<file path="config.mk">
export PLATFORM = asap7
export DESIGN_NAME = gf251_acc_32
export DESIGN_NICKNAME = d
export VERILOG_FILES = /design/src/rtl/gf251_acc_32.sv
export SDC_FILE = /design/constraint.sdc
export NUM_CORES = 1
export LEC_CHECK = 0
export ABC_AREA = 0
export ABC_CLOCK_PERIOD_IN_PS = 520
export BUFFER_PORTS_ARGS = -buffer_cell BUFx2_ASAP7_75t_R
export CAP_MARGIN = 15
export CORE_MARGIN = 1.2
export CORE_UTILIZATION = 35
export CORNER = BC
export DETAILED_ROUTE_END_ITERATION = 6
export GPL_TIMING_DRIVEN = 0
export HOLD_SLACK_MARGIN = 12.0
export PLACE_DENSITY = 0.61
export SLEW_MARGIN = 25
export SYNTH_ARGS = -nofsm -noshare
export SYNTH_HDL_FRONTEND = slang
export SYNTH_SLANG_ARGS = --single-unit
</file>
<file path="constraint.sdc">
# times in ps, capacitances in fF
create_clock -name i_clk -period 520 [get_ports i_clk]
set_input_delay 104 -clock i_clk [delete_from_list [all_inputs] [get_ports i_clk]]
set_output_delay 104 -clock i_clk [all_outputs]
set_load 0.5 [all_outputs]
</file>
<file path="src/rtl/gf251_acc_32.sv">
// Lane-wise GF(251) accumulator: sums a framed vector of packed 4x8-bit products per lane mod 251.
// Optional horizontal lane sum (o_hsum, extra HSUM state) when GF251_ACC_HSUM_EN is defined.
module gf251_acc_32 #(
    parameter int CNT_W = 16,
    parameter int LANES = 4
) (
    input  logic                 i_clk,
    input  logic                 i_rst_n,
    input  logic                 i_start,
    input  logic                 i_valid,
    input  logic [8*LANES-1:0]   i_data,
    input  logic                 i_last,
    output logic [8*LANES-1:0]   o_acc,
    output logic                 o_done,
    output logic                 o_busy,
    output logic [CNT_W-1:0]     o_count,
    output logic                 o_err
`ifdef GF251_ACC_HSUM_EN
    ,
    output logic [7:0]           o_hsum
`endif
);

    typedef enum logic [1:0] {
        S_IDLE = 2'd0,
        S_ACC  = 2'd1,
        S_DONE = 2'd2
`ifdef GF251_ACC_HSUM_EN
        ,
        S_HSUM = 2'd3
`endif
    } state_t;

`ifdef GF251_ACC_HSUM_EN
    localparam state_t S_FINISH = S_HSUM;
`else
    localparam state_t S_FINISH = S_DONE;
`endif

    state_t               state_q, state_d;
    logic [8*LANES-1:0]   acc_q, acc_d;
    logic [CNT_W-1:0]     count_q, count_d;
    logic                 err_q, err_d;
    logic [8*LANES-1:0]   acc_sum;
    logic                 noncanon;

    function automatic logic [7:0] canon(input logic [7:0] b);
        return (b >= 8'd251) ? b - 8'd251 : b;
    endfunction

    function automatic logic [7:0] add_mod(input logic [7:0] a, input logic [7:0] b);
        logic [8:0] s;
        s = {1'b0, a} + {1'b0, b};
        return (s >= 9'd251) ? 8'(s - 9'd251) : s[7:0];
    endfunction

    // The first element of a vector (i_start together with i_valid) adds onto zero, not onto acc_q.
    always_comb begin
        // NOTE: every combinational output gets a default first, so no path can infer a latch.
        acc_sum  = '0;
        noncanon = 1'b0;
        for (int k = 0; k < LANES; k++) begin
            acc_sum[8*k +: 8] = add_mod(i_start ? 8'd0 : acc_q[8*k +: 8], canon(i_data[8*k +: 8]));
            noncanon          = noncanon | (i_data[8*k +: 8] >= 8'd251);
        end
    end

`ifdef GF251_ACC_HSUM_EN
    logic [7:0] hsum_q, hsum_d;

    // Four canonical lanes sum to at most 1000, so at most three subtractions of 251 are needed.
    function automatic logic [7:0] hsum_mod(input logic [8*LANES-1:0] a);
        logic [9:0] s;
        s = '0;
        for (int k = 0; k < LANES; k++) s = s + {2'b00, a[8*k +: 8]};
        if (s >= 10'd753)      return 8'(s - 10'd753);
        else if (s >= 10'd502) return 8'(s - 10'd502);
        else if (s >= 10'd251) return 8'(s - 10'd251);
        else                   return s[7:0];
    endfunction
`endif

    always_comb begin
        state_d = state_q;
        acc_d   = acc_q;
        count_d = count_q;
        err_d   = err_q;
`ifdef GF251_ACC_HSUM_EN
        hsum_d  = hsum_q;
`endif
        if (i_start) begin
            acc_d   = i_valid ? acc_sum : '0;
            count_d = i_valid ? CNT_W'(1) : '0;
            err_d   = i_valid & noncanon;
            state_d = (i_valid && i_last) ? S_FINISH : S_ACC;
`ifdef GF251_ACC_HSUM_EN
            hsum_d  = '0;
`endif
        end else begin
            case (state_q)
                S_ACC: begin
                    if (i_valid) begin
                        acc_d   = acc_sum;
                        count_d = (count_q == '1) ? count_q : count_q + CNT_W'(1);
                        err_d   = err_q | noncanon;
                        if (i_last) state_d = S_FINISH;
                    end
                end
`ifdef GF251_ACC_HSUM_EN
                S_HSUM: begin
                    hsum_d  = hsum_mod(acc_q);
                    state_d = S_DONE;
                end
`endif
                S_DONE:  state_d = S_IDLE;
                default: state_d = state_q;
            endcase
        end
    end

    always_ff @(posedge i_clk or negedge i_rst_n) begin
        if (!i_rst_n) begin
            state_q <= S_IDLE;
            acc_q   <= '0;
            count_q <= '0;
            err_q   <= 1'b0;
`ifdef GF251_ACC_HSUM_EN
            hsum_q  <= '0;
`endif
        end else begin
            // NOTE: non-blocking assignments keep every register sampling pre-edge values.
            state_q <= state_d;
            acc_q   <= acc_d;
            count_q <= count_d;
            err_q   <= err_d;
`ifdef GF251_ACC_HSUM_EN
            hsum_q  <= hsum_d;
`endif
        end
    end

    assign o_acc   = acc_q;
    assign o_count = count_q;
    assign o_err   = err_q;
    assign o_done  = (state_q == S_DONE);
`ifdef GF251_ACC_HSUM_EN
    assign o_busy  = (state_q == S_ACC) || (state_q == S_HSUM);
    assign o_hsum  = hsum_q;
`else
    assign o_busy  = (state_q == S_ACC);
`endif

endmodule
</file>
==> flow_summary.ini, run 1 <==
[outcome]
status = finished, final reports clean

[global_routing]
grt_overflow = 0
grt_max_degree = 52
grt_pass1_vias = 7149
grt_pass1_wl_mm = 3.65
track_usage_pct = 7.59

[hold_path]
hold_path.class = register to register

[sta]
finalClockSkew_ps = 4.13
max_freq_mhz = 2000
finalSetupViolCount = 0
maxSlewViolCount = 0
relSlewSlack_pct = 41.2
min_period_ps = 499
rsz0062_at_grt = no
finalHoldViolCount = 0
worst_pin_slew_ps = 188
final.setup.worst_slack_ps = 20.5
period_share_pct = 96.1

[yosys]
postSynthAreaPerCell_um2 = 0.119
ys_seq_area_share_pct = 20.0
ys_types = 44
netlist_area_um2 = 96.5
yosysWarnings = 1
ys_seq_elements = 51
synth-async-reset-ratio_pct = 100
syn-instance-count = 808
synth_ff_type = DFFASRHQNx1

[clock_tree]
cts_sinks = 51
ctsRootBufferMaster = BUFx4
clkLatencyLatePin_ps = 46
cts.clk_slew.worst_paths_ps = 21
cts_resized = 0
tritoncts = done
holdBufCountCts = 0
cts_setup_buffers = 0
cts_buffer_depth = 2
cts_buffers = 5
cts_max_level = 2

[final_layout]
nNetsFinal = 984
drive_gt1_share_pct = 34.2
final_cell_mix = 113 x BUFx2, 95 x INVx1, 82 x AO21x1
area_growth_pct = 12.8
n_antenna_cell = 0
final_common_cell = BUFx2

[route]
wl_mm = 2.34
drc_errors = 0
ant_nets = 0
num_vias = 7924
wire_per_inst_um = 2.20
initialDrtViolationCount = 181
avgViaCountPerCell = 7.45
dr.pass1.iters = 4

[job]
cap_violations = 0

[place]
gp_congestion = 0.560
portBuffers = 78
dp_hpwl_mm = 1.84
place_ws_ps = -22.7

[critical_path]
cp.required_ps = 551
path_class = primary input to register
critPathLaunchType = primary input
cp_max_fo = 10
end_kind = register
ff2ff_setup_slack_ps = 148
cp.arrival_ps = 530

[die]
start_util_pct = 36.1
fp.dieH_um = 19.0
core-area_um2 = 268
die-area_um2 = 361
rows = 60
io_pins = 88
die_x_um = 19.0

[power_and_ir_drop]
vdd_drop_max_mv = 2.16
power_uw = 875
p_per_area_nw_per_um2 = 8040
p_leak_nw = 62.8
p_clk_share_pct = 10.5
power.switching_uw = 374
seq_power_share_pct = 22.6
internal_power_uw = 501
p_sw_share_pct = 42.8
p_comb_share_pct = 66.9
flip-flops by register name (all words and copies together) (netlist names):
name / count
o_acc: 32
o_count: 16
state_q: 2
o_err: 1
cells by family (layout without fill, tap and decap cells):
| logic type | count (synthesis) | in the layout | share of synthesized area, % |
|---|---|---|---|
| xor+xnor | 70 | 70 | 11.7 |
| flops | 51 | 51 | 20.0 |
| fa+ha+maj | 9 | 9 | 1.53 |
| buf+inv | 137 | 223 | 7.70 |
| simple gates | 286 | 286 | 28.3 |
| compound gates | 254 | 254 | 30.7 |
| other cells | 1 | 51 | 0.0453 |
layer usage:
layer | GRT usage (%) | wire (µm) | vias up | part of all wire, %
M7 | 0 | 0 | - | 0
M6 | 0 | 0 | 0 | 0
M5 | 1.58 | 59 | 0 | 2.5
M4 | 0.835 | 140 | 60 | 6.0
M3 | 15.9 | 1170 | 376 | 50
M2 | 18.5 | 973 | 4404 | 42
M1 | - | - | 3084 | -
per-stage QoR:
stage | std cells | hold slack (ps) | cell area (µm²) | setup TNS (ps) | utilization (%)
after floorplan | 858 | 37.4 | 98.7 | 0 | -
after global placement | 1056 | 38.5 | 108 | -77.1 | 40.3
after detailed placement | 1056 | 40.8 | 108 | -81.9 | 40.3
after CTS | 1064 | 41.0 | 109 | 0 | 40.7
after global routing | 1064 | 42.7 | 109 | 0 | 40.7
final | 1064 | 41.1 | 109 | 0 | 40.7
layout make-up:
| class | count | area, µm² |
|---|---|---|
| clock inverter | 1 | 0.0875 |
| timing repair buffer | 78 | 5.69 |
| multi-input combinational | 619 | 69.7 |
| clock buffer | 7 | 0.860 |
| tap | 120 | 3.50 |
| tie | 51 | 2.23 |
| buffer | 42 | 3.28 |
| inverter | 95 | 4.16 |
| fill | 1446 | 159 |
| sequential | 51 | 19.3 |
critical path, stage by stage:
cell and delay, ps:
BUFx2 20, AO21x1 19, BUFx2 22, NAND2x1 26, BUFx2 32, XNOR2x2 32
NAND2x1 13, FAx1 29, NAND2x1 14, AO21x1 14, AO32x1 24, AND3x1 26
OA31x2 25, OA221x2 19, AND4x1 21, BUFx3 21, AO21x1 21, XOR2x2 27
AO32x1 17
power groups by stage:
stage	registers (mW)	clock network, mW	logic [mW]
after floorplan	0.195	0	0.489
after global placement	0.202	0	0.585
after detailed placement	0.202	0	0.587
after CTS	0.198	0.0924	0.588
after global routing	0.200	0.0964	0.614
final	0.198	0.0919	0.586
final timing paths:
kind | depth (start not counted) | start | end
setup / recovery | 19 | i_data[24] | o_acc[28]$_DFFE_PN0P_
hold / removal | 1 | o_count[13]$_DFFE_PN0P_ | o_count[13]$_DFFE_PN0P_
setup reg to reg | 14 | o_acc[25]$_DFFE_PN0P_ | o_acc[28]$_DFFE_PN0P_
hold reg to reg | 1 | o_count[13]$_DFFE_PN0P_ | o_count[13]$_DFFE_PN0P_
max in group asynchronous | 1 | i_rst_n | o_acc[4]$_DFFE_PN0P_
min in group asynchronous | 1 | i_rst_n | o_count[8]$_DFFE_PN0P_
synthesized netlist by cell type, drive strengths merged (10+ instances only):
cell        n  area (µm²)
NOR2       49        4.29
BUF        42        3.28
OR3        34        2.97
AOI21      24        2.80
INV        95        4.16
XOR2       17        2.73
AND5       10        1.87
OR4        13        1.34
AND4       17        1.74
OR2        29        2.54
AND3       27        2.36
OAI21      17        1.98
AO21       82        7.17
AO32       47        5.48
AND2       39        3.47
OA21       22        2.25
NAND2      57        5.04
DFFASRHQN  51        19.3
OA211      14        1.63
XNOR2      53        8.54
(Power assumes the default switching activity.)
==> run 2, diff against run 1 <==
--- a/config.mk
+++ b/config.mk
@@ -10,12 +10,13 @@
 export BUFFER_PORTS_ARGS = -buffer_cell BUFx2_ASAP7_75t_R
 export CAP_MARGIN = 15
 export CORE_MARGIN = 1.2
-export CORE_UTILIZATION = 35
+export CORE_UTILIZATION = 45
 export CORNER = BC
 export DETAILED_ROUTE_END_ITERATION = 6
 export GPL_TIMING_DRIVEN = 0
 export HOLD_SLACK_MARGIN = 12.0
-export PLACE_DENSITY = 0.61
+export PLACE_DENSITY_LB_ADDON = 0.2
+export SKIP_CTS_REPAIR_TIMING = 1
 export SLEW_MARGIN = 25
 export SYNTH_ARGS = -nofsm -noshare
 export SYNTH_HDL_FRONTEND = slang
==> flow_summary.ini, run 2 (same netlist as run 1, synthesis figures left out) <==
[final_layout]
design_area_um2 = 108
area_growth_pct = 12.3
drive_gt1_share_pct = 34.2
n_fill_cell = 1244
final_cells = 1050
largest_reg_flops = 32
n_antenna_cell = 0
multiInputGateArea_um2 = 69.7
seqCellArea_um2 = 19.3
nNetsFinal = 984
final_cell_mix = 113 x BUFx2, 95 x INVx1, 82 x AO21x1
post-route-util_pct = 52.0
final_common_cell = BUFx2

[critical_path]
critPathLaunchType = primary input
path_class = primary input to register
ff2ff_setup_slack_ps = 147
r2r-end = o_acc[21]$_DFFE_PN0P_
end_kind = register
critPathTopFamily = compound AO/OA/AOI/OAI gates
cp_max_fo = 10
cpPeakStageDelay_ps = 31
cp_slowest_cell = XNOR2x2
cp.required_ps = 551
r2r_start = o_acc[17]$_DFFE_PN0P_
rr_worst_depth = 12
crit_buf_inv = 4
cp.arrival_ps = 525
crit_path_cell_trace = BUFx2 -> AO21x1 -> BUFx2 -> NAND2x1 -> BUFx2 -> XNOR2x2 -> NAND2x1 -> FAx1 -> NAND2x1 -> AO21x1 -> AO32x1 -> AND3x1 -> OA31x2 -> OA221x2 -> AND4x1 -> BUFx3 -> AO21x1 -> XOR2x2 -> AO32x1

[die]
fp.dieH_um = 17.0
die-area_um2 = 291
io_pins = 88
rows = 53
start_util_pct = 46.3
core-area_um2 = 209
die_x_um = 17.0

[power_and_ir_drop]
internal_power_uw = 498
p_per_area_nw_per_um2 = 8040
p_sw_share_pct = 42.8
power_uw = 871
p_clk_share_pct = 10.4
p_leak_nw = 62.8
vdd_drop_max_mv = 1.86
power.switching_uw = 373
seq_power_share_pct = 22.7
p_comb_share_pct = 66.9

[clock_tree]
ctsRootBufferMaster = BUFx4
tritoncts = done
cts_buffer_depth = 2
cts_sinks = 51
clkLatencyLatePin_ps = 45
cts.clk_slew.worst_paths_ps = 22
cts_max_level = 2
cts_buffers = 5

[place]
gp_congestion = 0.577
dp_hpwl_mm = 1.76
portBuffers = 78
place_ws_ps = -19.7
dp_cells = 1042
dpl-instance-area_um2 = 107

[job]
cap_violations = 0

[sta]
finalSetupTns_ps = 0
min_period_ps = 494
relSlewSlack_pct = 41.6
fin_hold_ws_ps = 40.7
max_freq_mhz = 2020
final.setup.worst_slack_ps = 26.1
maxSlewViolCount = 0
worst_pin_slew_ps = 187
finalSetupViolCount = 0
finalHoldViolCount = 0
period_share_pct = 95.0
rsz0062_at_grt = no
finalClockSkew_ps = 2.90

[hold_path]
hold_end = o_count[13]$_DFFE_PN0P_
min-delay-start = o_count[13]$_DFFE_PN0P_
whs_path_depth = 1
hold_path.class = register to register

[global_routing]
grt_pass1_wl_mm = 3.51
grt_max_degree = 52
grt_pass1_vias = 7290
track_usage_pct = 9.24
grt_overflow = 0

[route]
wire_per_inst_um = 2.12
wl_m3_mm = 1.10
m2_length_um = 888
dr.pass1.iters = 6
avgViaCountPerCell = 7.61
initialDrtViolationCount = 138
dr_wl_m4_um = 170
wl_mm = 2.22
drc_errors = 0
ant_nets = 0
num_vias = 7986

[outcome]
status = finished, final reports clean
run 2: cell types whose count changed in the layout (fill, tap and decap cells not counted), sizes merged:
cell / before / now
BUF: 127 / 126
INV: 96 / 97
run 2: power by group through the flow:
stage	logic, mW	registers [mW]	clock network (mW)
floorplan	0.489	0.195	0
global placement	0.581	0.201	0
detailed placement	0.583	0.201	0
CTS	0.584	0.198	0.0915
global route	0.610	0.201	0.0954
finish	0.583	0.198	0.0903
run 2: how the worst max path moves through the flow:
stage,cells past startpoint,to,from
after detailed placement,19,o_acc[28]$_DFFE_PN0P_,i_data[24]
final,19,o_acc[28]$_DFFE_PN0P_,i_data[24]
after floorplan,19,o_acc[28]$_DFFE_PN0P_,i_data[24]
after global routing,19,o_acc[28]$_DFFE_PN0P_,i_data[24]
after global placement,19,o_acc[28]$_DFFE_PN0P_,i_data[24]
after CTS,19,o_acc[28]$_DFFE_PN0P_,i_data[24]
run 2: cell type report:
cell class,count,area share (%)
multi-input cells,619,64.3
flip-flops and latches,51,17.8
repair buffers,78,5.25
inverters,95,3.83
plain buffers,42,3.03
well taps,106,2.85
tie cells,51,2.06
clock buffers,6,0.686
clock inverters,2,0.161
run 2: metal layers:
layer	GRT usage (%)	part of all wire [%]	vias to the layer above
M3	19.3	49	439
M6	0	0	0
M5	2.01	3.0	0
M7	0	0	-
M4	1.23	7.7	68
M1	-	-	3082
M2	22.1	40	4397
run 2: worst register-to-register path: stages, from the launching register on:
cell	delay [ps]
DFFASRHQNx1	61
OR2x2	26
INVx1	13
FAx1	23
AO221x1	29
AO32x1	29
OR4x1	33
OAI21x1	13
XNOR2x2	33
OR4x2	39
AO21x1	20
XOR2x2	24
AO32x1	17
==> run 3, diff against run 2 <==
--- a/config.mk
+++ b/config.mk
@@ -9,13 +9,14 @@
 export ABC_CLOCK_PERIOD_IN_PS = 520
 export BUFFER_PORTS_ARGS = -buffer_cell BUFx2_ASAP7_75t_R
 export CAP_MARGIN = 15
+export CORE_ASPECT_RATIO = 1.1
 export CORE_MARGIN = 1.2
 export CORE_UTILIZATION = 45
 export CORNER = BC
 export DETAILED_ROUTE_END_ITERATION = 6
 export GPL_TIMING_DRIVEN = 0
 export HOLD_SLACK_MARGIN = 12.0
-export PLACE_DENSITY_LB_ADDON = 0.2
+export PLACE_DENSITY = 0.68
 export SKIP_CTS_REPAIR_TIMING = 1
 export SLEW_MARGIN = 25
 export SYNTH_ARGS = -nofsm -noshare
==> flow_summary.ini, run 3 (same netlist as run 1, synthesis figures left out) <==
[final_layout]
drive_gt1_share_pct = 34.2
nNetsFinal = 984
largest_reg_flops = 32
post-route-util_pct = 51.8
final_cell_mix = 113 x BUFx2, 95 x INVx1, 82 x AO21x1
seqCellArea_um2 = 19.3
n_fill_cell = 1238
area_growth_pct = 12.6
multiInputGateArea_um2 = 69.7
n_antenna_cell = 0
final_common_cell = BUFx2
design_area_um2 = 109
final_cells = 1056

[die]
core-area_um2 = 210
rows = 56
start_util_pct = 46.0
die_x_um = 16.4
io_pins = 88
die-area_um2 = 291
fp.dieH_um = 17.8

[sta]
finalClockSkew_ps = 3.08
rsz0062_at_grt = no
period_share_pct = 95.5
max_freq_mhz = 2010
fin_hold_ws_ps = 41.3
min_period_ps = 497
maxSlewViolCount = 0
finalSetupViolCount = 0
relSlewSlack_pct = 44.6
finalHoldViolCount = 0
worst_pin_slew_ps = 177

[power_and_ir_drop]
power_uw = 877
p_per_area_nw_per_um2 = 8070
vdd_drop_max_mv = 2.19
p_leak_nw = 62.8

[route]
ant_nets = 0
avgViaCountPerCell = 7.64
wire_per_inst_um = 2.12
initialDrtViolationCount = 150
num_vias = 8070
wl_mm = 2.24
dr.pass1.iters = 4
drc_errors = 0

[outcome]
status = finished, final reports clean

[critical_path]
cp.arrival_ps = 527
r2r-end = o_acc[21]$_DFFE_PN0P_
ff2ff_setup_slack_ps = 149
r2r_start = o_acc[17]$_DFFE_PN0P_
rr_worst_depth = 12
path_class = primary input to register
critPathLaunchType = primary input
end_kind = register
cp.required_ps = 551
cp_max_fo = 10

[global_routing]
grt_max_degree = 52
grt_pass1_vias = 7279
track_usage_pct = 9.09
grt_overflow = 0
grt_pass1_wl_mm = 3.55

[place]
dp_cells = 1048
dpl-instance-area_um2 = 108
portBuffers = 78
gp_congestion = 0.568
dp_hpwl_mm = 1.76

[clock_tree]
cts_buffer_depth = 2
cts.clk_slew.worst_paths_ps = 21
cts_sinks = 51
ctsRootBufferMaster = BUFx4
tritoncts = done
cts_buffers = 5
cts_max_level = 2
clkLatencyLatePin_ps = 44

[hold_path]
min-delay-start = o_err$_DFFE_PN0P_
whs_path_depth = 1
hold_path.class = register to register
hold_end = o_err$_DFFE_PN0P_

[job]
cap_violations = 0
## run 3: cell count changes in the layout (fill, tap and decap cells not counted), sizes merged
cell	before	now
INV	97	96
BUF	126	127
## run 3: power by group
part	internal [mW]	leakage (nW)	switching [mW]
clock	0.0459	0.810	0.0497
sequential	0.162	5.52	0.0369
combinational	0.298	56.5	0.285
total	0.505	62.8	0.372
## run 3: worst max-delay path, stage by stage
cell	delay (ps)
BUFx2	20
AO21x1	19
BUFx2	22
NAND2x1	26
BUFx2	30
XNOR2x2	32
NAND2x1	13
FAx1	29
NAND2x1	14
AO21x1	14
AO32x1	24
AND3x1	26
OA31x2	25
OA221x2	18
AND4x1	21
BUFx3	20
AO21x1	20
XOR2x2	27
AO32x1	18
## run 3: how the worst max path moves through the flow
stage,start,end,slack (ps)
after floorplan,i_data[24],o_acc[28]$_DFFE_PN0P_,9
after global placement,i_data[24],o_acc[28]$_DFFE_PN0P_,-19
after detailed placement,i_data[24],o_acc[28]$_DFFE_PN0P_,-20
after CTS,i_data[24],o_acc[28]$_DFFE_PN0P_,26
after global routing,i_data[24],o_acc[28]$_DFFE_PN0P_,13
final,i_data[24],o_acc[28]$_DFFE_PN0P_,23
## run 3: through the flow
stage | TNS [ps] | setup WS, ps
after floorplan | 0 | 8.67
after global placement | -62.6 | -18.7
after detailed placement | -72.5 | -20.4
after CTS | 0 | 26.4
after global routing | 0 | 13.1
final | 0 | 23.3
## run 3: cell type report
type,count,share of cell area [%]
multi-input cells,619,64.2
flip-flops and latches,51,17.8
repair buffers,78,5.23
inverters,95,3.82
plain buffers,42,3.02
well taps,112,3.01
tie cells,51,2.05
clock buffers,7,0.845
clock inverters,1,0.0671
## run 3: routing by layer
metal,wire (µm),global-route usage (%),part of all wire (%)
M4,181,1.33,8.1
M5,70,2.31,3.1
M7,0,0,0
M3,1110,18.7,49
M2,882,21.7,39
M6,0,0,0
